### config.mk
export PLATFORM = ihp-sg13g2
export DESIGN_NAME = pwm_frame_sync
export DESIGN_NICKNAME = d
export VERILOG_FILES = /design/src/rtl/pwm_frame_pkg.sv /design/src/rtl/pwm_frame_buffer.sv /design/src/rtl/pwm_frame_sync.sv
export SDC_FILE = /design/constraint.sdc
export NUM_CORES = 1
export LEC_CHECK = 0
export ABC_AREA = 1
export BUFFER_PORTS_ARGS = -buffer_cell sg13g2_buf_2
export CORE_MARGIN = 20
export CORE_UTILIZATION = 48
export DETAILED_ROUTE_END_ITERATION = 10
export PLACE_DENSITY = 0.72
export SLEW_MARGIN = 20
export SYNTH_ARGS = -nofsm -noshare
export SYNTH_HDL_FRONTEND = slang
export SYNTH_HIERARCHICAL = 1
export SYNTH_SLANG_ARGS = --single-unit
### constraint.sdc
create_clock -name clock -period 1.6 [get_ports clock]
set_input_delay 0.24 -clock clock [delete_from_list [all_inputs] [get_ports clock]]
set_output_delay 0.24 -clock clock [all_outputs]
set_load 0.03 [all_outputs]
### src/rtl/pwm_frame_pkg.sv
// pwm_frame_pkg: shared types and constants for the PWM framing layer.
// Holds the framer state encoding, the symbol width and the width of the
// optional statistics counters (enabled by PWM_FRAME_STATS_EN in the top).

package pwm_frame_pkg;

    localparam int SYM_W  = 8;
    localparam int STAT_W = 16;

    typedef enum logic [2:0] {
        HUNT    = 3'd0,
        LENGTH  = 3'd1,
        PAYLOAD = 3'd2,
        CHECK   = 3'd3,
        DRAIN   = 3'd4
    } frame_state_t;

    // Increment that sticks at all-ones instead of wrapping.
    function automatic logic [STAT_W-1:0] sat_inc(input logic [STAT_W-1:0] value);
        return (value == {STAT_W{1'b1}}) ? value : value + STAT_W'(1);
    endfunction

endpackage

### src/rtl/pwm_frame_buffer.sv
// pwm_frame_buffer: simple dual-port payload store, DEPTH x SYM_W.
// One write port and one registered read port with one cycle of read latency.
// rd_data only changes on rd_en, so it can drive the output bus directly and
// stays stable while the consumer stalls.

module pwm_frame_buffer
    import pwm_frame_pkg::*;
#(
    parameter int DEPTH = 32,
    parameter int AW    = (DEPTH > 1) ? $clog2(DEPTH) : 1
) (
    input  logic             clock,
    input  logic             reset_n,
    input  logic             wr_en,
    input  logic [AW-1:0]    wr_addr,
    input  logic [SYM_W-1:0] wr_data,
    input  logic             rd_en,
    input  logic [AW-1:0]    rd_addr,
    output logic [SYM_W-1:0] rd_data
);

    logic [SYM_W-1:0] mem [DEPTH];

    // Payload write port.
    // NOTE: the storage array has no reset so it can map onto RAM; a stale
    // frame is never read because reads are bounded by the latched length.
    always_ff @(posedge clock) begin
        if (wr_en) begin
            mem[wr_addr] <= wr_data;
        end
    end

    // Registered read port; holds its value whenever rd_en is low.
    // NOTE: sequential state is always assigned with <= so every register
    // samples the pre-edge values, independent of statement order.
    always_ff @(posedge clock) begin
        if (!reset_n) begin
            rd_data <= '0;
        end else if (rd_en) begin
            rd_data <= mem[rd_addr];
        end
    end

endmodule

### src/rtl/pwm_frame_sync.sv
// pwm_frame_sync: hunts for a sync preamble in the decoded PWM symbol stream,
// collects a length-prefixed, XOR-checked payload into a buffer and releases
// checksum-valid frames as a valid/ready/last byte stream.
// Optional macro PWM_FRAME_STATS_EN adds saturating ok/err/drop counters.

module pwm_frame_sync
    import pwm_frame_pkg::*;
#(
    parameter logic [SYM_W-1:0] SYNC_SYMBOL    = 8'h7E,
    parameter int               SYNC_COUNT     = 3,
    parameter int               MAX_LEN        = 32,
    parameter int               TIMEOUT_CYCLES = 1024
) (
    input  logic                    clock,
    input  logic                    reset_n,
    input  logic signed [SYM_W-1:0] decoded_symbol,
    input  logic                    symbol_strobe,
    output logic [SYM_W-1:0]        out_data,
    output logic                    out_valid,
    output logic                    out_last,
    input  logic                    out_ready,
    output logic                    frame_ok,
    output logic                    frame_err,
    output logic                    symbol_drop
`ifdef PWM_FRAME_STATS_EN
    ,
    output logic [STAT_W-1:0]       stat_ok_count,
    output logic [STAT_W-1:0]       stat_err_count,
    output logic [STAT_W-1:0]       stat_drop_count
`endif
);

    localparam int AW     = (MAX_LEN > 1) ? $clog2(MAX_LEN) : 1;
    localparam int SYNC_W = (SYNC_COUNT > 1) ? $clog2(SYNC_COUNT + 1) : 1;
    localparam int IDLE_W = $clog2(TIMEOUT_CYCLES + 1);

    frame_state_t      state;
    logic [SYNC_W-1:0] sync_cnt;
    logic [IDLE_W-1:0] idle_cnt;
    logic [SYM_W-1:0]  len;
    logic [SYM_W-1:0]  checksum;
    logic [SYM_W-1:0]  wr_idx;
    logic [SYM_W-1:0]  rd_idx;

    // The symbol is a raw bit pattern; the signed port type carries no meaning here.
    logic [SYM_W-1:0] sym;
    assign sym = decoded_symbol;

    logic in_frame;
    logic timed_out;
    logic wr_en;
    logic rd_fire;

    assign in_frame  = (state == LENGTH) || (state == PAYLOAD) || (state == CHECK);
    assign timed_out = in_frame && !symbol_strobe &&
                       (idle_cnt == IDLE_W'(TIMEOUT_CYCLES - 1));
    assign wr_en     = (state == PAYLOAD) && symbol_strobe;

    // Prefetch: fetch the next byte whenever the output register is empty or
    // is being emptied this cycle, which keeps back-to-back transfers bubble-free.
    assign rd_fire   = (state == DRAIN) && (rd_idx < len) && (!out_valid || out_ready);

    pwm_frame_buffer #(
        .DEPTH (MAX_LEN),
        .AW    (AW)
    ) u_buffer (
        .clock   (clock),
        .reset_n (reset_n),
        .wr_en   (wr_en),
        .wr_addr (wr_idx[AW-1:0]),
        .wr_data (sym),
        .rd_en   (rd_fire),
        .rd_addr (rd_idx[AW-1:0]),
        .rd_data (out_data)
    );

    // Idle counter: counts strobe-free cycles while a frame is being collected.
    always_ff @(posedge clock) begin
        if (!reset_n) begin
            idle_cnt <= '0;
        end else if (!in_frame || symbol_strobe || timed_out) begin
            idle_cnt <= '0;
        end else begin
            idle_cnt <= idle_cnt + IDLE_W'(1);
        end
    end

    // Framer FSM with registered pulses and output handshake.
    always_ff @(posedge clock) begin
        if (!reset_n) begin
            state       <= HUNT;
            sync_cnt    <= '0;
            len         <= '0;
            checksum    <= '0;
            wr_idx      <= '0;
            rd_idx      <= '0;
            out_valid   <= 1'b0;
            out_last    <= 1'b0;
            frame_ok    <= 1'b0;
            frame_err   <= 1'b0;
            symbol_drop <= 1'b0;
        end else begin
            frame_ok    <= 1'b0;
            frame_err   <= 1'b0;
            symbol_drop <= 1'b0;

            unique case (state)
                HUNT: begin
                    if (symbol_strobe) begin
                        if (sym == SYNC_SYMBOL) begin
                            if (sync_cnt == SYNC_W'(SYNC_COUNT - 1)) begin
                                sync_cnt <= '0;
                                state    <= LENGTH;
                            end else begin
                                sync_cnt <= sync_cnt + SYNC_W'(1);
                            end
                        end else begin
                            sync_cnt <= '0;
                        end
                    end
                end

                LENGTH: begin
                    if (timed_out) begin
                        frame_err <= 1'b1;
                        state     <= HUNT;
                    end else if (symbol_strobe && (sym != SYNC_SYMBOL)) begin
                        // Extra preamble symbols are skipped; anything else is the length.
                        if ((sym == '0) || (sym > SYM_W'(MAX_LEN))) begin
                            frame_err <= 1'b1;
                            state     <= HUNT;
                        end else begin
                            len      <= sym;
                            checksum <= sym;
                            wr_idx   <= '0;
                            state    <= PAYLOAD;
                        end
                    end
                end

                PAYLOAD: begin
                    if (timed_out) begin
                        frame_err <= 1'b1;
                        state     <= HUNT;
                    end else if (symbol_strobe) begin
                        checksum <= checksum ^ sym;
                        wr_idx   <= wr_idx + SYM_W'(1);
                        if (wr_idx == len - SYM_W'(1)) begin
                            state <= CHECK;
                        end
                    end
                end

                CHECK: begin
                    if (timed_out) begin
                        frame_err <= 1'b1;
                        state     <= HUNT;
                    end else if (symbol_strobe) begin
                        if (sym == checksum) begin
                            frame_ok <= 1'b1;
                            rd_idx   <= '0;
                            state    <= DRAIN;
                        end else begin
                            frame_err <= 1'b1;
                            state     <= HUNT;
                        end
                    end
                end

                DRAIN: begin
                    // Incoming symbols cannot be stored while the buffer is read out.
                    if (symbol_strobe) begin
                        symbol_drop <= 1'b1;
                    end
                    if (rd_fire) begin
                        rd_idx    <= rd_idx + SYM_W'(1);
                        out_valid <= 1'b1;
                        out_last  <= (rd_idx == len - SYM_W'(1));
                    end else if (out_valid && out_ready) begin
                        out_valid <= 1'b0;
                        out_last  <= 1'b0;
                        if (out_last) begin
                            state <= HUNT;
                        end
                    end
                end

                default: begin
                    state <= HUNT;
                end
            endcase
        end
    end

`ifdef PWM_FRAME_STATS_EN
    // Saturating event counters, one per status pulse.
    always_ff @(posedge clock) begin
        if (!reset_n) begin
            stat_ok_count   <= '0;
            stat_err_count  <= '0;
            stat_drop_count <= '0;
        end else begin
            if (frame_ok) begin
                stat_ok_count <= sat_inc(stat_ok_count);
            end
            if (frame_err) begin
                stat_err_count <= sat_inc(stat_err_count);
            end
            if (symbol_drop) begin
                stat_drop_count <= sat_inc(stat_drop_count);
            end
        end
    end
`else
    // Statistics are not built in this configuration.
`endif

endmodule

Word level (Yosys, flattened, before mapping)
Memory sizes are Yosys's and may differ from the RTL's. A register that Yosys moved wholly into a read port is not among the register bits. Cells that the tools add are included.

Output and inout bits: 13. Register bits: 53. Memories: 1. Bits in writable memories: 256. Input port bits: 12.

Memories: u_buffer.mem (words 32, width 8, read ports 1, clocked after memory_dff 1, wr ports 1, RTL line pwm_frame_buffer.sv:22) `logic [SYM_W-1:0] mem [DEPTH];`.

Reductions and logical operators: 31. Equality and inequality tests: 30. Magnitude comparators: 2. Muxes and demuxes: 50. Bitwise operators: 6. Add/subtract/negate cells: 5.

Operators with widths (number): $mux 8 (14); $pmux 8 s2 (3); $mux 3 (14); $eq 8x8->1 (3); $ne 2x2->1 const B (12); $add 8x1->8 const B (2); $pmux 3 s5 (1); $mux 1 (14); $add 11x1->11 const B (1); $eq 11x10->1 const B (1); $reduce_and 10->1 (1); $eq 8x7->1 const B (1); $gt 8x6->1 const B (1); $logic_not 8->1 (1); $lt 8x8->1 (1); $ne 8x7->1 const B (1); $sub 8x1->8 const B (1); $xor 8x8->8 (1); $logic_and 1x1->1 (7); $eq 3x2->1 const B (2); $logic_or 1x1->1 (6); $mux 2 (3); $ne 2x1->1 const B (3); $ne 3x2->1 const B (2); other kinds (16) (28).

Depth between registers and ports, before layout
Gate-level depths: netlist of the first run.

Depth in word-level cells: 7. Gate-level depth with buffers: 17. Gate-level depth less buffers: 17.

Hierarchy
Netlist of the first run, hierarchy kept.

Modules (own cells, without submodules): pwm_frame_buffer (cells each 1545, area each 24795.6 sq um, instances 1); pwm_frame_sync (cells each 479, area each 6315.7 sq um, instances 1).

Worst setup path after synthesis of the first run
OpenSTA, ideal clock, no wires.

Path kind: register to register. Start: register idle_cnt[0]. End: register wr_idx[7]. Stages on the path, launching flop included: 15. Clock period less this slack: 1.505 ns. Arrival: 1.381 ns. Setup slack: 0.095 ns. Buffers on the path: 2. Cell sequence: dfrbpq_1 nand2_2 nor3_2 nand3_1 nor3_2 nand2_2 nor2b_2 nand3_1 nand2_2 nand2b_2 buf_4 nand2_2 buf_8 nand2_2 a21oi_2.

Word-level cells in the longest chain between the ends: 4.

Ends and longest elaborated chain: from (decl) (RTL line pwm_frame_sync.sv:39) `logic [IDLE_W-1:0] idle_cnt;`; from (signal assigned) (RTL line pwm_frame_sync.sv:84) `idle_cnt <= idle_cnt + IDLE_W'(1);`; $eq 11x10->1 (*) (RTL line pwm_frame_sync.sv:56) `(idle_cnt == IDLE_W'(TIMEOUT_CYCLES - 1));`; $logic_and 1x1->1 (*) (RTL line pwm_frame_sync.sv:55) `assign timed_out = in_frame && !symbol_strobe &&`; $ne 2x2->1 (no line); $reduce_and 6->1 (no line) (*); to (signal assigned) (RTL line pwm_frame_sync.sv:147) `wr_idx <= wr_idx + SYM_W'(1);`; to (decl) (RTL line pwm_frame_sync.sv:42) `logic [SYM_W-1:0] wr_idx;`.

Every way passes the cells marked *; elsewhere a longest branch is shown, timed or not. A chain may end at the register's enable or synchronous reset.

Worst setup path after layout of the first run
Start: register idle_cnt[1]. End: register state[1].

Word-level cells in the longest chain between the ends: 4.

Ends and longest elaborated chain: $eq 11x10->1 (*) (RTL line pwm_frame_sync.sv:56); $logic_and 1x1->1 (*) (RTL line pwm_frame_sync.sv:55); $ne 3x2->1 (no line), or another cell as far along; $reduce_and 10->1 (no line) / $pmux 3 s5 (equally long branches); to (signal assigned) (RTL line pwm_frame_sync.sv:91) `state <= HUNT;`; to (signal assigned) (RTL line pwm_frame_sync.sv:113) `state <= LENGTH;`; to (signal assigned) (RTL line pwm_frame_sync.sv:126) `state <= HUNT;`; to (decl) (RTL line pwm_frame_sync.sv:37) `frame_state_t state;`.

Marks and branches as above.

==> out/metrics.csv, run 1 <==
stage,metric,value,unit
sta,rsz0062_at_grt,yes,
sta,min_period_over_period,96.8,%
critical_path,r2r_end,state[1],
sta,slew_headroom,87.4,%
power_and_ir_drop,p_sw,3.76,mW
critical_path,crit_chain,"nand2_2, nor3_2, nand3_1, nor3_2, buf_2, nand3_1, nor3_2, buf_1, nor2b_2, nand2_2, nand2_2, nand2_2, nand2_2, nor2b_1",
critical_path,cp.buffers_inverters,2,
place,port_buffers,24,
power_and_ir_drop,powerDensity,559,nW/um2
clock_network,worstSkewPairLatency,0.32,ns
run,max_cap_violations,0,
sta,finalSetupViolations,0,
sta,tightest_slew,0.315,ns
sta,fin_hold_ws,0.158,ns
layout,layout.nets,2583,
floorplan,die_w,295,um
clock_network,numClockSinks,317,
synthesis,syn_avg_cell_area,15.4,um2
critical_path,critPathLaunchType,register,
critical_path,regToRegSetupSlack,0.05,ns
clock_network,cts_tree,built,
floorplan,die_h,295,um
layout,syn_to_final_growth,16.3,%
grt,grtUsageTotal,8.81,%
worst_hold_path,hp-start,reset_n,
route,vias_per_cell,5.67,
sta,setup-tns-final,0,ns
route,drt_first_pass_iters,5,
route,drt-total-wl,59600,um
critical_path,reg2reg_depth,14,
power_and_ir_drop,power.share.clock,31.4,%
route,ant_nets,0,
floorplan,taps,0,
critical_path,crit_top_cell,nand2_2,
layout,drive_above_1_share,13.0,%
floorplan,initial_utilization,49.0,%
sta,final.min_clock_period,1.55,ns
critical_path,path_delay_family,simple AND/OR/NAND/NOR gates,
critical_path,slowest_stage,dfrbpq_2,
sta,hold_viol_final,0,
worst_hold_path,hold_path_end,idle_cnt[8],
route,wl_metal2,31400,um
synthesis,ys_seq_area_share,49.9,%
synthesis,ys_seq_elements,317,
critical_path,required,1.80,ns
power_and_ir_drop,p_int,16.5,mW
clock_network,cts_root_buf,buf_8,
synthesis,yosysWarnings,4,
critical_path,critPathKind,reg -> reg,
floorplan,dieArea,86800,um2
synthesis,synth_ff_type,dfrbpq_1,
grt,overflow,0,
run_status,outcome,"complete, no violations",
route,route.metal4.wl,2200,um
grt,grt_antenna_before_repair,0,
worst_hold_path,whs_path_depth,3,
critical_path,worstPathMaxFanout,3,
power_and_ir_drop,ir_worst_vdd,0.0242,V
sta,drv_fanout,0,
power_and_ir_drop,swShare,18.6,%
grt,grt_pass1_wl,91000,um
route,wl_metal3,25900,um
clock_network,cts.path.max_buffers,3,
sta,finalClockSkew,0.0104,ns
clock_network,cts-htree-levels,3,
sta,slew_violations,0,
critical_path,r2r-start,idle_cnt[1],
sta,timing.fmax,646,MHz
route,drt_iter0_markers,840,
power_and_ir_drop,p_seq_share,58.7,%
critical_path,endpoint_kind,register,
clock_network,hold_buffers,0,
clock_network,numCtsBuffers,49,
grt,grt_max_degree,9,
place,place.gp.congestion,0.489,
synthesis,synthCells,2024,
clock_network,clk_pin_slew,0.03,ns
synthesis,netlist_area,31100,um2
route,wl_per_cell,23.2,um
floorplan,core_area,63500,um2
power_and_ir_drop,p_leak,1870,nW
layout,antenna_cells,0,
floorplan,io_pins,25,
synthesis,ys_types,35,
critical_path,cp.arrival,1.74,ns
grt,grt_pass1_vias,13880,
route,num_vias,14571,
worst_hold_path,hp-class,in -> reg,
critical_path,max_stage_delay,0.18,ns
route,remaining_drc_errors,0,
floorplan,fp-row-count,66,
place,place_hpwl,44800,um
power_and_ir_drop,combPwrFrac,9.9,%
==> synthesized netlist by cell type (24+ instances only) <==
library cell,n,share of area (%)
inv_1,127,2.2
nor3_1,26,0.76
dfrbpq_1,317,50
a21oi_1,69,2.0
nor2b_1,24,0.70
nand3_1,195,5.7
nand2_1,523,12
buf_8,50,3.8
o21ai_1,293,8.5
buf_4,41,1.9
buf_1,29,0.68
nor2_1,86,2.0
nand2_2,58,2.0
nand2b_1,55,1.6
==> worst min-delay path, cell delays in order <==
cell	delay, ns
buf_2	0.07
nand3_1	0.07
nor3_1	0.04
==> worst max-delay path by stage <==
stage / to / cells after the start / from / slack (ns)
global route: state[1] / 14 / idle_cnt[0] / -0.09
floorplan: wr_idx[7] / 14 / idle_cnt[0] / 0.09
CTS: checksum[0] / 14 / idle_cnt[0] / 0.01
detailed placement: u_buffer/rd_data[5] / 12 / rd_idx[2] / -0.21
global placement: u_buffer/rd_data[4] / 12 / rd_idx[0] / -0.01
finish: state[1] / 14 / idle_cnt[1] / 0.05
==> power groups by stage <==
stage / registers, mW / clock network, mW / logic, mW
after global placement: 12.0 / 0 / 1.82
after detailed placement: 12.0 / 0 / 1.87
final: 11.9 / 6.36 / 2.01
after global routing: 11.9 / 6.71 / 2.25
after CTS: 11.9 / 6.44 / 1.89
after floorplan: 11.9 / 0 / 1.51
==> area by class of cell <==
cell class                      count  area (um2)
Fill cell                        3516       27300
Sequential cell                   317       15500
Multi-Input combinational cell   1427       12500
Timing Repair Buffer              316        2940
Tie cell                          317        2300
Clock buffer                       50        2050
Inverter                          143         876
==> cells by family after synthesis <==
group                     Yosys count  share of synthesized area [%]
and+or+nand+nor                  1024                           27.3
AOI/OAI and AO/OA                 377                           11.2
DFF                               317                           49.9
buffers and inverters             278                           10.3
xor gates and xnor gates           26                           1.21
other                               2                         0.0467
==> cells in the final DEF (no fill, tap or decap) <==
cell type	count
xnor2_1	16
nor3_2	17
nand2_1	510
xor2_1	10
inv_2	13
buf_4	23
dfrbpq_1	311
buf_2	91
a221oi_1	2
nand4_1	3
inv_8	5
nor2_1	82
nand3_1	195
nand2b_1	54
dfrbpq_2	6
nand3b_1	14
a21oi_2	6
tiehi	317
nor2b_1	21
buf_8	27
nor3_1	19
inv_4	2
buf_16	41
a22oi_1	6
nand2_2	71
nor4_1	5
a21o_1	1
nor2_2	19
a21oi_1	69
o21ai_1	293
inv_1	123
nand2b_2	9
nor2b_2	4
buf_1	184
or2_1	1
==> sequential cells by signal (all words and copies together) (netlist names) <==
| signal | count |
|---|---|
| u_buffer/mem | 256 |
| idle_cnt | 11 |
| checksum | 8 |
| len | 8 |
| rd_idx | 8 |
| u_buffer/rd_data | 8 |
| wr_idx | 8 |
| state | 3 |
| sync_cnt | 2 |
| frame_err | 1 |
| frame_ok | 1 |
| out_last | 1 |
| out_valid | 1 |
| symbol_drop | 1 |
==> through the flow <==
stage | total power [mW] | instances | cell area [um2] | utilization [%] | setup WS (ns)
2_1_floorplan | 13.4 | 2339 | 33400 | - | 0.0948
3_3_place_gp | 13.8 | 2473 | 33400 | 52.7 | -0.0137
3_5_place_dp | 13.8 | 2475 | 33400 | 52.7 | -0.214
4_1_cts | 20.2 | 2529 | 35500 | 56.0 | 0.0101
5_1_grt | 20.9 | 2570 | 36200 | 57.0 | -0.0877
6_report | 20.2 | 2570 | 36200 | 57.0 | 0.0509
==> repair_timing <==
item                       4_1_cts  5_1_grt
pin swaps                        4       16
setup endpoints to repair       25      265
resized for setup                6       91
setup buffers                    4       42
==> layer usage <==
metal   GRT usage [%]  vias to the layer above  part of all wire [%]
Metal5              0                        -                 0.052
Metal3           14.2                      359                    43
Metal1              -                     7590                     -
Metal2           21.7                     6615                    53
Metal4         0.0843                        7                   3.7
Power figures use the tool's default switching activity.
==> run 2: changes to the inputs <==
--- a/config.mk
+++ b/config.mk
@@ -10,9 +10,8 @@
 export CORE_MARGIN = 20
 export CORE_UTILIZATION = 48
 export DETAILED_ROUTE_END_ITERATION = 10
-export PLACE_DENSITY = 0.72
+export PLACE_DENSITY = 0.73
 export SLEW_MARGIN = 20
 export SYNTH_ARGS = -nofsm -noshare
 export SYNTH_HDL_FRONTEND = slang
-export SYNTH_HIERARCHICAL = 1
 export SYNTH_SLANG_ARGS = --single-unit
==> run 2 against run 1 <==
  * Sequential share of layout area is 1.2 points higher
  * Register-to-register slack hardly changed
  * Global-route usage is 1.1 points higher
  * Worst hold slack better by 0.017 ns
  * Cell count is 4.9% lower
  * Largest power group unchanged
==> out/metrics.csv, run 2 <==
stage,metric,value,unit,change
run_status,outcome,"complete, no violations",,
synthesis,synth_top_cells_by_area,"dfrbpq_1, o21ai_1, nand2_1",,
power_and_ir_drop,ir_worst_vdd,0.0251,V,+3.8%
route,drt_iter0_markers,849,,+1.1%
synthesis,yosysWarnings,1,,-3
sta,rsz0062_at_grt,yes,,
layout,multiInputGateArea,11500,um2,-7.8%
place,port_buffers,24,,unchanged
floorplan,fp-row-count,64,,-3.0%
layout,largest-register,u_buffer.mem,,
clock_network,cts.path.max_buffers,3,,unchanged
place,dpl_cell_area,32900,um2,-1.5%
critical_path,critPathLaunchType,register,,
layout,fillers,3150,,-10%
synthesis,yosys-top-cells-count,"o21ai_1, nand2_1, dfrbpq_1",,
synthesis,yosysTopAreaCell,dfrbpq_1,,
sta,hold_viol_final,0,,unchanged
synthesis,syn_avg_cell_area,15.2,um2,-1.1%
place,place_hpwl,47800,um,+6.7%
clock_network,hold_buffers,0,,unchanged
grt,grt_pass1_wl,95100,um,+4.4%
sta,tightest_slew,0.403,ns,+0.0873 ns
floorplan,die_h,285,um,-3.2%
power_and_ir_drop,finalPower,20.3,mW,+0.40%
sta,finalClockSkew,0.00787,ns,-0.00251 ns
clock_network,clk_pin_slew,0.03,ns,about the same
layout,layout.nets,2458,,-4.8%
clock_network,worstSkewPairLatency,0.31,ns,about the same
critical_path,worstPathMaxFanout,8,,+5
grt,grt_max_degree,9,,unchanged
route,drt-total-wl,62300,um,+4.6%
floorplan,core_area,59200,um2,-6.7%
sta,drv_fanout,0,,unchanged
run,max_cap_violations,0,,unchanged
synthesis,synthCells,1896,,-6.3%
critical_path,required,1.78,ns,-0.02 ns
synthesis,synth_most_common_cell,o21ai_1,,
sta,final.min_clock_period,1.53,ns,-0.0146 ns
route,num_vias,14380,,-1.3%
floorplan,taps,0,,unchanged
grt,grt_pass1_vias,14083,,+1.5%
clock_network,cts_root_buf,buf_8,,
critical_path,cp.arrival,1.72,ns,-0.02 ns
sta,min_period_over_period,95.9,%,-0.91 points
layout,register_area,15500,um2,about the same
route,wl_per_cell,25.5,um,+9.9%
critical_path,endpoint_kind,register,,
clock_network,cts-htree-levels,3,,unchanged
synthesis,synth_ff_type,dfrbpq_1,,
clock_network,cts_tree,built,,
layout,postLayoutCellArea,35200,um2,-2.8%
synthesis,ys_seq_elements,317,,unchanged
route,ant_nets,0,,unchanged
synthesis,netlist_area,28800,um2,-7.3%
grt,grt_antenna_before_repair,0,,unchanged
sta,finalSetupViolations,0,,unchanged
grt,overflow,0,,unchanged
route,vias_per_cell,5.88,,+3.7%
route,drt_first_pass_iters,5,,unchanged
floorplan,dieArea,81300,um2,-6.3%
grt,grtUsageTotal,9.86,%,+1.1 points
place,place.gp.congestion,0.496,,+1.3%
layout,largest_reg_flops,256,,unchanged
sta,slew_violations,0,,unchanged
synthesis,synth_top_area_share,53.9,%,+3.9 points
floorplan,die_w,285,um,-3.2%
clock_network,numClockSinks,317,,unchanged
critical_path,critPathKind,reg -> reg,,
sta,slew_headroom,83.9,%,-3.5 points
route,remaining_drc_errors,0,,unchanged
layout,reg_top3,"u_buffer.mem: 256 flops, idle_cnt: 11 flops",,
layout,layout_common_cells,"o21ai_1, nand2_1, tiehi",,
synthesis,ys_seq_area_share,53.9,%,+3.9 points
sta,timing.fmax,652,MHz,+0.95%
floorplan,initial_utilization,48.7,%,-0.33 points
layout,antenna_cells,0,,unchanged
clock_network,numCtsBuffers,49,,unchanged
power_and_ir_drop,p_leak,1690,nW,-9.8%
layout,syn_to_final_growth,22.0,%,
layout,mostFrequentLayoutCell,o21ai_1,,
floorplan,io_pins,25,,unchanged
synthesis,ys_types,32,,-8.6%
layout,drive_above_1_share,9.78,%,-3.2 points
worst_hold_path,hp-class,in -> reg,,
power_and_ir_drop,powerDensity,578,nW/um2,+3.3%
run 2: cells by family after synthesis:
kind of cell | Yosys count | synth area share, %
compound gates | 547 | 17.5
xor+xnor | 26 | 1.31
buf+inv | 270 | 6.44
flops | 317 | 53.9
mux | 2 | 0.126
other cells | 1 | 0.0252
simple gates | 733 | 20.7
run 2: metal layers:
metal   global-route usage, %  vias up  wire length (um)
Metal1                      -     7324                 -
Metal2                   23.7     6552             30900
Metal3                   16.0      486             27700
Metal4                  0.591       18              3640
Metal5                      0        -                50
run 2: path summary, 6_finish.rpt:
check / cells past startpoint / from / to / slack, ns
worst min-delay path: 3 / decoded_symbol[1] / len[1] / 0.18
worst max register to register: 11 / rd_idx[0] / u_buffer.rd_data[2] / 0.07
worst min register to register: 1 / idle_cnt[0] / idle_cnt[0] / 0.27
worst max-delay path: 11 / rd_idx[0] / u_buffer.rd_data[2] / 0.07
run 2: per-stage QoR:
stage / utilization [%] / setup WS [ns] / cells / TNS, ns / hold WS [ns]
floorplan: - / 0.160 / 2212 / 0 / 0.257
global placement: 55.6 / 0.0121 / 2385 / 0 / 0.271
detailed placement: 55.6 / -0.00875 / 2385 / -0.0153 / 0.278
CTS: 59.1 / 0.0112 / 2435 / 0 / 0.145
global route: 59.4 / -0.0441 / 2445 / -0.165 / 0.145
finish: 59.4 / 0.0655 / 2445 / 0 / 0.175
run 2: power breakdown:
group          switching (mW)  total [mW]  internal [mW]
clock                    2.30        6.38           4.08
combinational            1.25        2.04          0.796
sequential              0.261        11.9           11.6
run 2: critical path: stages, from the launching register on:
cell and delay [ns]:
dfrbpq_1 0.24, buf_4 0.17, buf_2 0.14, buf_4 0.15
buf_1 0.11, a21oi_1 0.04, o21ai_1 0.05, o21ai_1 0.08
a21oi_1 0.13, a21oi_2 0.11, a22oi_1 0.10, a21oi_1 0.07
run 2: what timing repair did:
| item | 4_1_cts | 5_1_grt |
|---|---|---|
| setup buffers | 0 | 10 |
| setup endpoints to repair | 4 | 86 |
| pin swaps | 0 | 13 |
| resized for setup | 3 | 28 |
run 2: cell type report:
cell class                      count  area share (%)
Clock buffer                       50            5.83
Multi-Input combinational cell   1308            32.7
Sequential cell                   317            44.2
Inverter                          128            2.04
Tie cell                          317            6.54
Timing Repair Buffer              325            8.74
==> run 3: changes to the inputs <==
--- a/config.mk
+++ b/config.mk
@@ -7,6 +7,7 @@
 export LEC_CHECK = 0
 export ABC_AREA = 1
 export BUFFER_PORTS_ARGS = -buffer_cell sg13g2_buf_2
+export CORE_ASPECT_RATIO = 1.75
 export CORE_MARGIN = 20
 export CORE_UTILIZATION = 48
 export DETAILED_ROUTE_END_ITERATION = 10
==> run 3 against run 2 <==
  * Worst hold slack worse by 0.00063 ns
  * Non-clock buffer count up 36
  * Critical endpoint is now u_buffer.rd_data[7]
  * Combinational power up 13%
  * Largest cell class unchanged
  * Critical path type unchanged
  * Setup slack worse by 0.018 ns
  * Maximum frequency down 1.1%
  * Critical path depth up 2
  * Utilization up 0.95 points
==> out/metrics.csv, run 3 (synthesized netlist as in run 2, its figures left out) <==
stage,metric,value,unit,change
run_status,outcome,"complete, no violations",,
sta,finalClockSkew,0.00683,ns,-0.00103 ns
sta,rsz0062_at_grt,yes,,
route,ant_nets,0,,unchanged
critical_path,max_stage_delay,0.20,ns,-0.04 ns
floorplan,die_w,225,um,-21%
floorplan,die_h,364,um,+28%
floorplan,taps,0,,unchanged
sta,slew_headroom,85.6,%,+1.6 points
sta,hold_viol_final,0,,unchanged
floorplan,initial_utilization,48.6,%,-0.13 points
route,wl_per_cell,26.4,um,+3.6%
sta,slew_violations,0,,unchanged
sta,tightest_slew,0.361,ns,-0.0413 ns
sta,min_period_over_period,97.0,%,+1.1 points
clock_network,numCtsBuffers,49,,unchanged
grt,grt_pass1_wl,98900,um,+4.0%
sta,timing.fmax,644,MHz,-1.1%
sta,final.min_clock_period,1.55,ns,+0.0178 ns
power_and_ir_drop,swShare,19.0,%,+0.28 points
run,max_cap_violations,0,,unchanged
power_and_ir_drop,power.share.clock,32.6,%,+1.2 points
place,place_hpwl,51100,um,+6.9%
layout,reg_top3,"u_buffer.mem: 256 flops, idle_cnt: 11 flops",,
sta,fin_ws,0.0477,ns,-0.0178 ns
route,drt_iter0_markers,1138,,+34%
power_and_ir_drop,p_int,17.0,mW,+3.2%
critical_path,slowest_stage,dfrbpq_2,,
floorplan,io_pins,25,,unchanged
layout,drive_above_1_share,10.5,%,+0.74 points
grt,grt_max_degree,9,,unchanged
layout,layout_common_cells,"o21ai_1, nand2_1, tiehi",,
clock_network,cts_root_buf,buf_16,,
clock_network,numClockSinks,317,,unchanged
layout,layout.nets,2494,,+1.5%
layout,mostFrequentLayoutCell,o21ai_1,,
clock_network,cts-htree-levels,3,,unchanged
grt,overflow,0,,unchanged
critical_path,crit_chain,"buf_8, buf_8, buf_1, buf_1, o21ai_1, a21oi_1, nor3_1, nor2_1, o21ai_1, a21oi_1, nor3_1, buf_2, nor2_1",,
critical_path,critPathKind,reg -> reg,,
place,port_buffers,24,,unchanged
critical_path,critPathLaunchType,register,,
floorplan,dieArea,82100,um2,+0.95%
critical_path,regToRegSetupSlack,0.05,ns,-0.02 ns
clock_network,cts.path.max_buffers,3,,unchanged
route,route.metal4.wl,6960,um,+91%
route,num_vias,15172,,+5.5%
power_and_ir_drop,p_seq_share,56.5,%,-2.1 points
power_and_ir_drop,p_sw,4.00,mW,+5.1%
route,remaining_drc_errors,0,,unchanged
clock_network,clk_pin_slew,0.02,ns,about the same
layout,largest-register,u_buffer.mem,,
layout,antenna_cells,0,,unchanged
worst_hold_path,hp-class,in -> reg,,
sta,drv_fanout,0,,unchanged
clock_network,worstSkewPairLatency,0.27,ns,-0.04 ns
route,wl_metal2,36400,um,+18%
grt,grtUsageTotal,10.5,%,+0.59 points
floorplan,fp-row-count,85,,+33%
grt,grt_antenna_before_repair,1,,+1
clock_network,cts_tree,built,,
sta,finalSetupViolations,0,,unchanged
clock_network,hold_buffers,0,,unchanged
floorplan,core_area,59400,um2,+0.26%
sta,fin_hold_ws,0.174,ns,-0.000633 ns
route,wl_metal3,22200,um,-20%
critical_path,required,1.75,ns,-0.03 ns
place,pre_cts_ws,-0.133,ns,-0.125 ns
layout,syn_to_final_growth,24.3,%,
critical_path,endpoint_kind,register,,
power_and_ir_drop,p_leak,1670,nW,-0.90%
critical_path,worstPathMaxFanout,7,,-1
power_and_ir_drop,combPwrFrac,10.9,%,+0.9 points
critical_path,cp.arrival,1.71,ns,about the same
route,drt_first_pass_iters,4,,-1
grt,grt_pass1_vias,13855,,-1.6%
layout,largest_reg_flops,256,,unchanged
place,place.gp.congestion,0.516,,+4.0%
route,drt-total-wl,65500,um,+5.1%
route,vias_per_cell,6.12,,+4.0%
power_and_ir_drop,ir_worst_vdd,0.0279,V,+11%
power_and_ir_drop,powerDensity,587,nW/um2,+1.7%
layout,final_util,60.4,%,+0.95 points
run 3: cell count changes in the layout (fill, tap and decap cells not counted), sizes merged:
cell	delta
buf	+36
run 3: worst max-delay path: cells and delay by family, from the launching register on:
family                 cells  cell delay [ns]
buffers and inverters      5             0.48
flip-flops                 1             0.20
AO/OA/AOI/OAI              4             0.38
AND/OR/NAND/NOR            4             0.37
run 3: power by group through the flow:
stage	clock, mW	combinational, mW	sequential [mW]
3_5_place_dp	0	2.19	12.0
2_1_floorplan	0	1.40	11.9
6_report	6.86	2.30	11.9
4_1_cts	6.89	2.22	11.9
3_3_place_gp	0	2.14	12.0
5_1_grt	7.15	2.53	11.9
run 3: area by class of cell:
class | count | area, um2
clock buffers | 50 | 2250
flip-flops and latches | 317 | 15500
repair buffers | 361 | 3500
multi-input cells | 1308 | 11500
inverters | 128 | 724
fillers | 3114 | 23500
tie cells | 317 | 2300
run 3: per-layer routing:
metal   part of all wire, %  global-route usage [%]
Metal2                   56                    30.4
Metal3                   34                    12.2
Metal4                   11                    1.44
Metal5                    0                       0
run 3: path summary, 6_finish.rpt:
kind	cells after the start	from	to
worst min-delay path	3	reset_n	wr_idx[7]
worst max register to register	13	rd_idx[2]	u_buffer.rd_data[7]
worst max-delay path	13	rd_idx[2]	u_buffer.rd_data[7]
worst min register to register	1	idle_cnt[10]	idle_cnt[10]
run 3: repair_timing:
| action | 4_1_cts | 5_1_grt |
|---|---|---|
| pin swaps | 4 | 25 |
| gates resized for setup | 8 | 36 |
| setup buffers | 0 | 15 |
| endpoints found under the setup margin | 8 | 110 |
run 3: metrics by stage:
| step | setup TNS (ns) | instances | instance area (um2) | total power, mW |
|---|---|---|---|---|
| final | 0 | 2481 | 35800 | 21.1 |
| after global routing | -0.101 | 2481 | 35800 | 21.6 |
| after CTS | -0.0172 | 2466 | 35600 | 21.0 |
| after detailed placement | -0.706 | 2416 | 33300 | 14.2 |
| after global placement | -0.0180 | 2414 | 33300 | 14.1 |
| after floorplan | 0 | 2212 | 31100 | 13.3 |
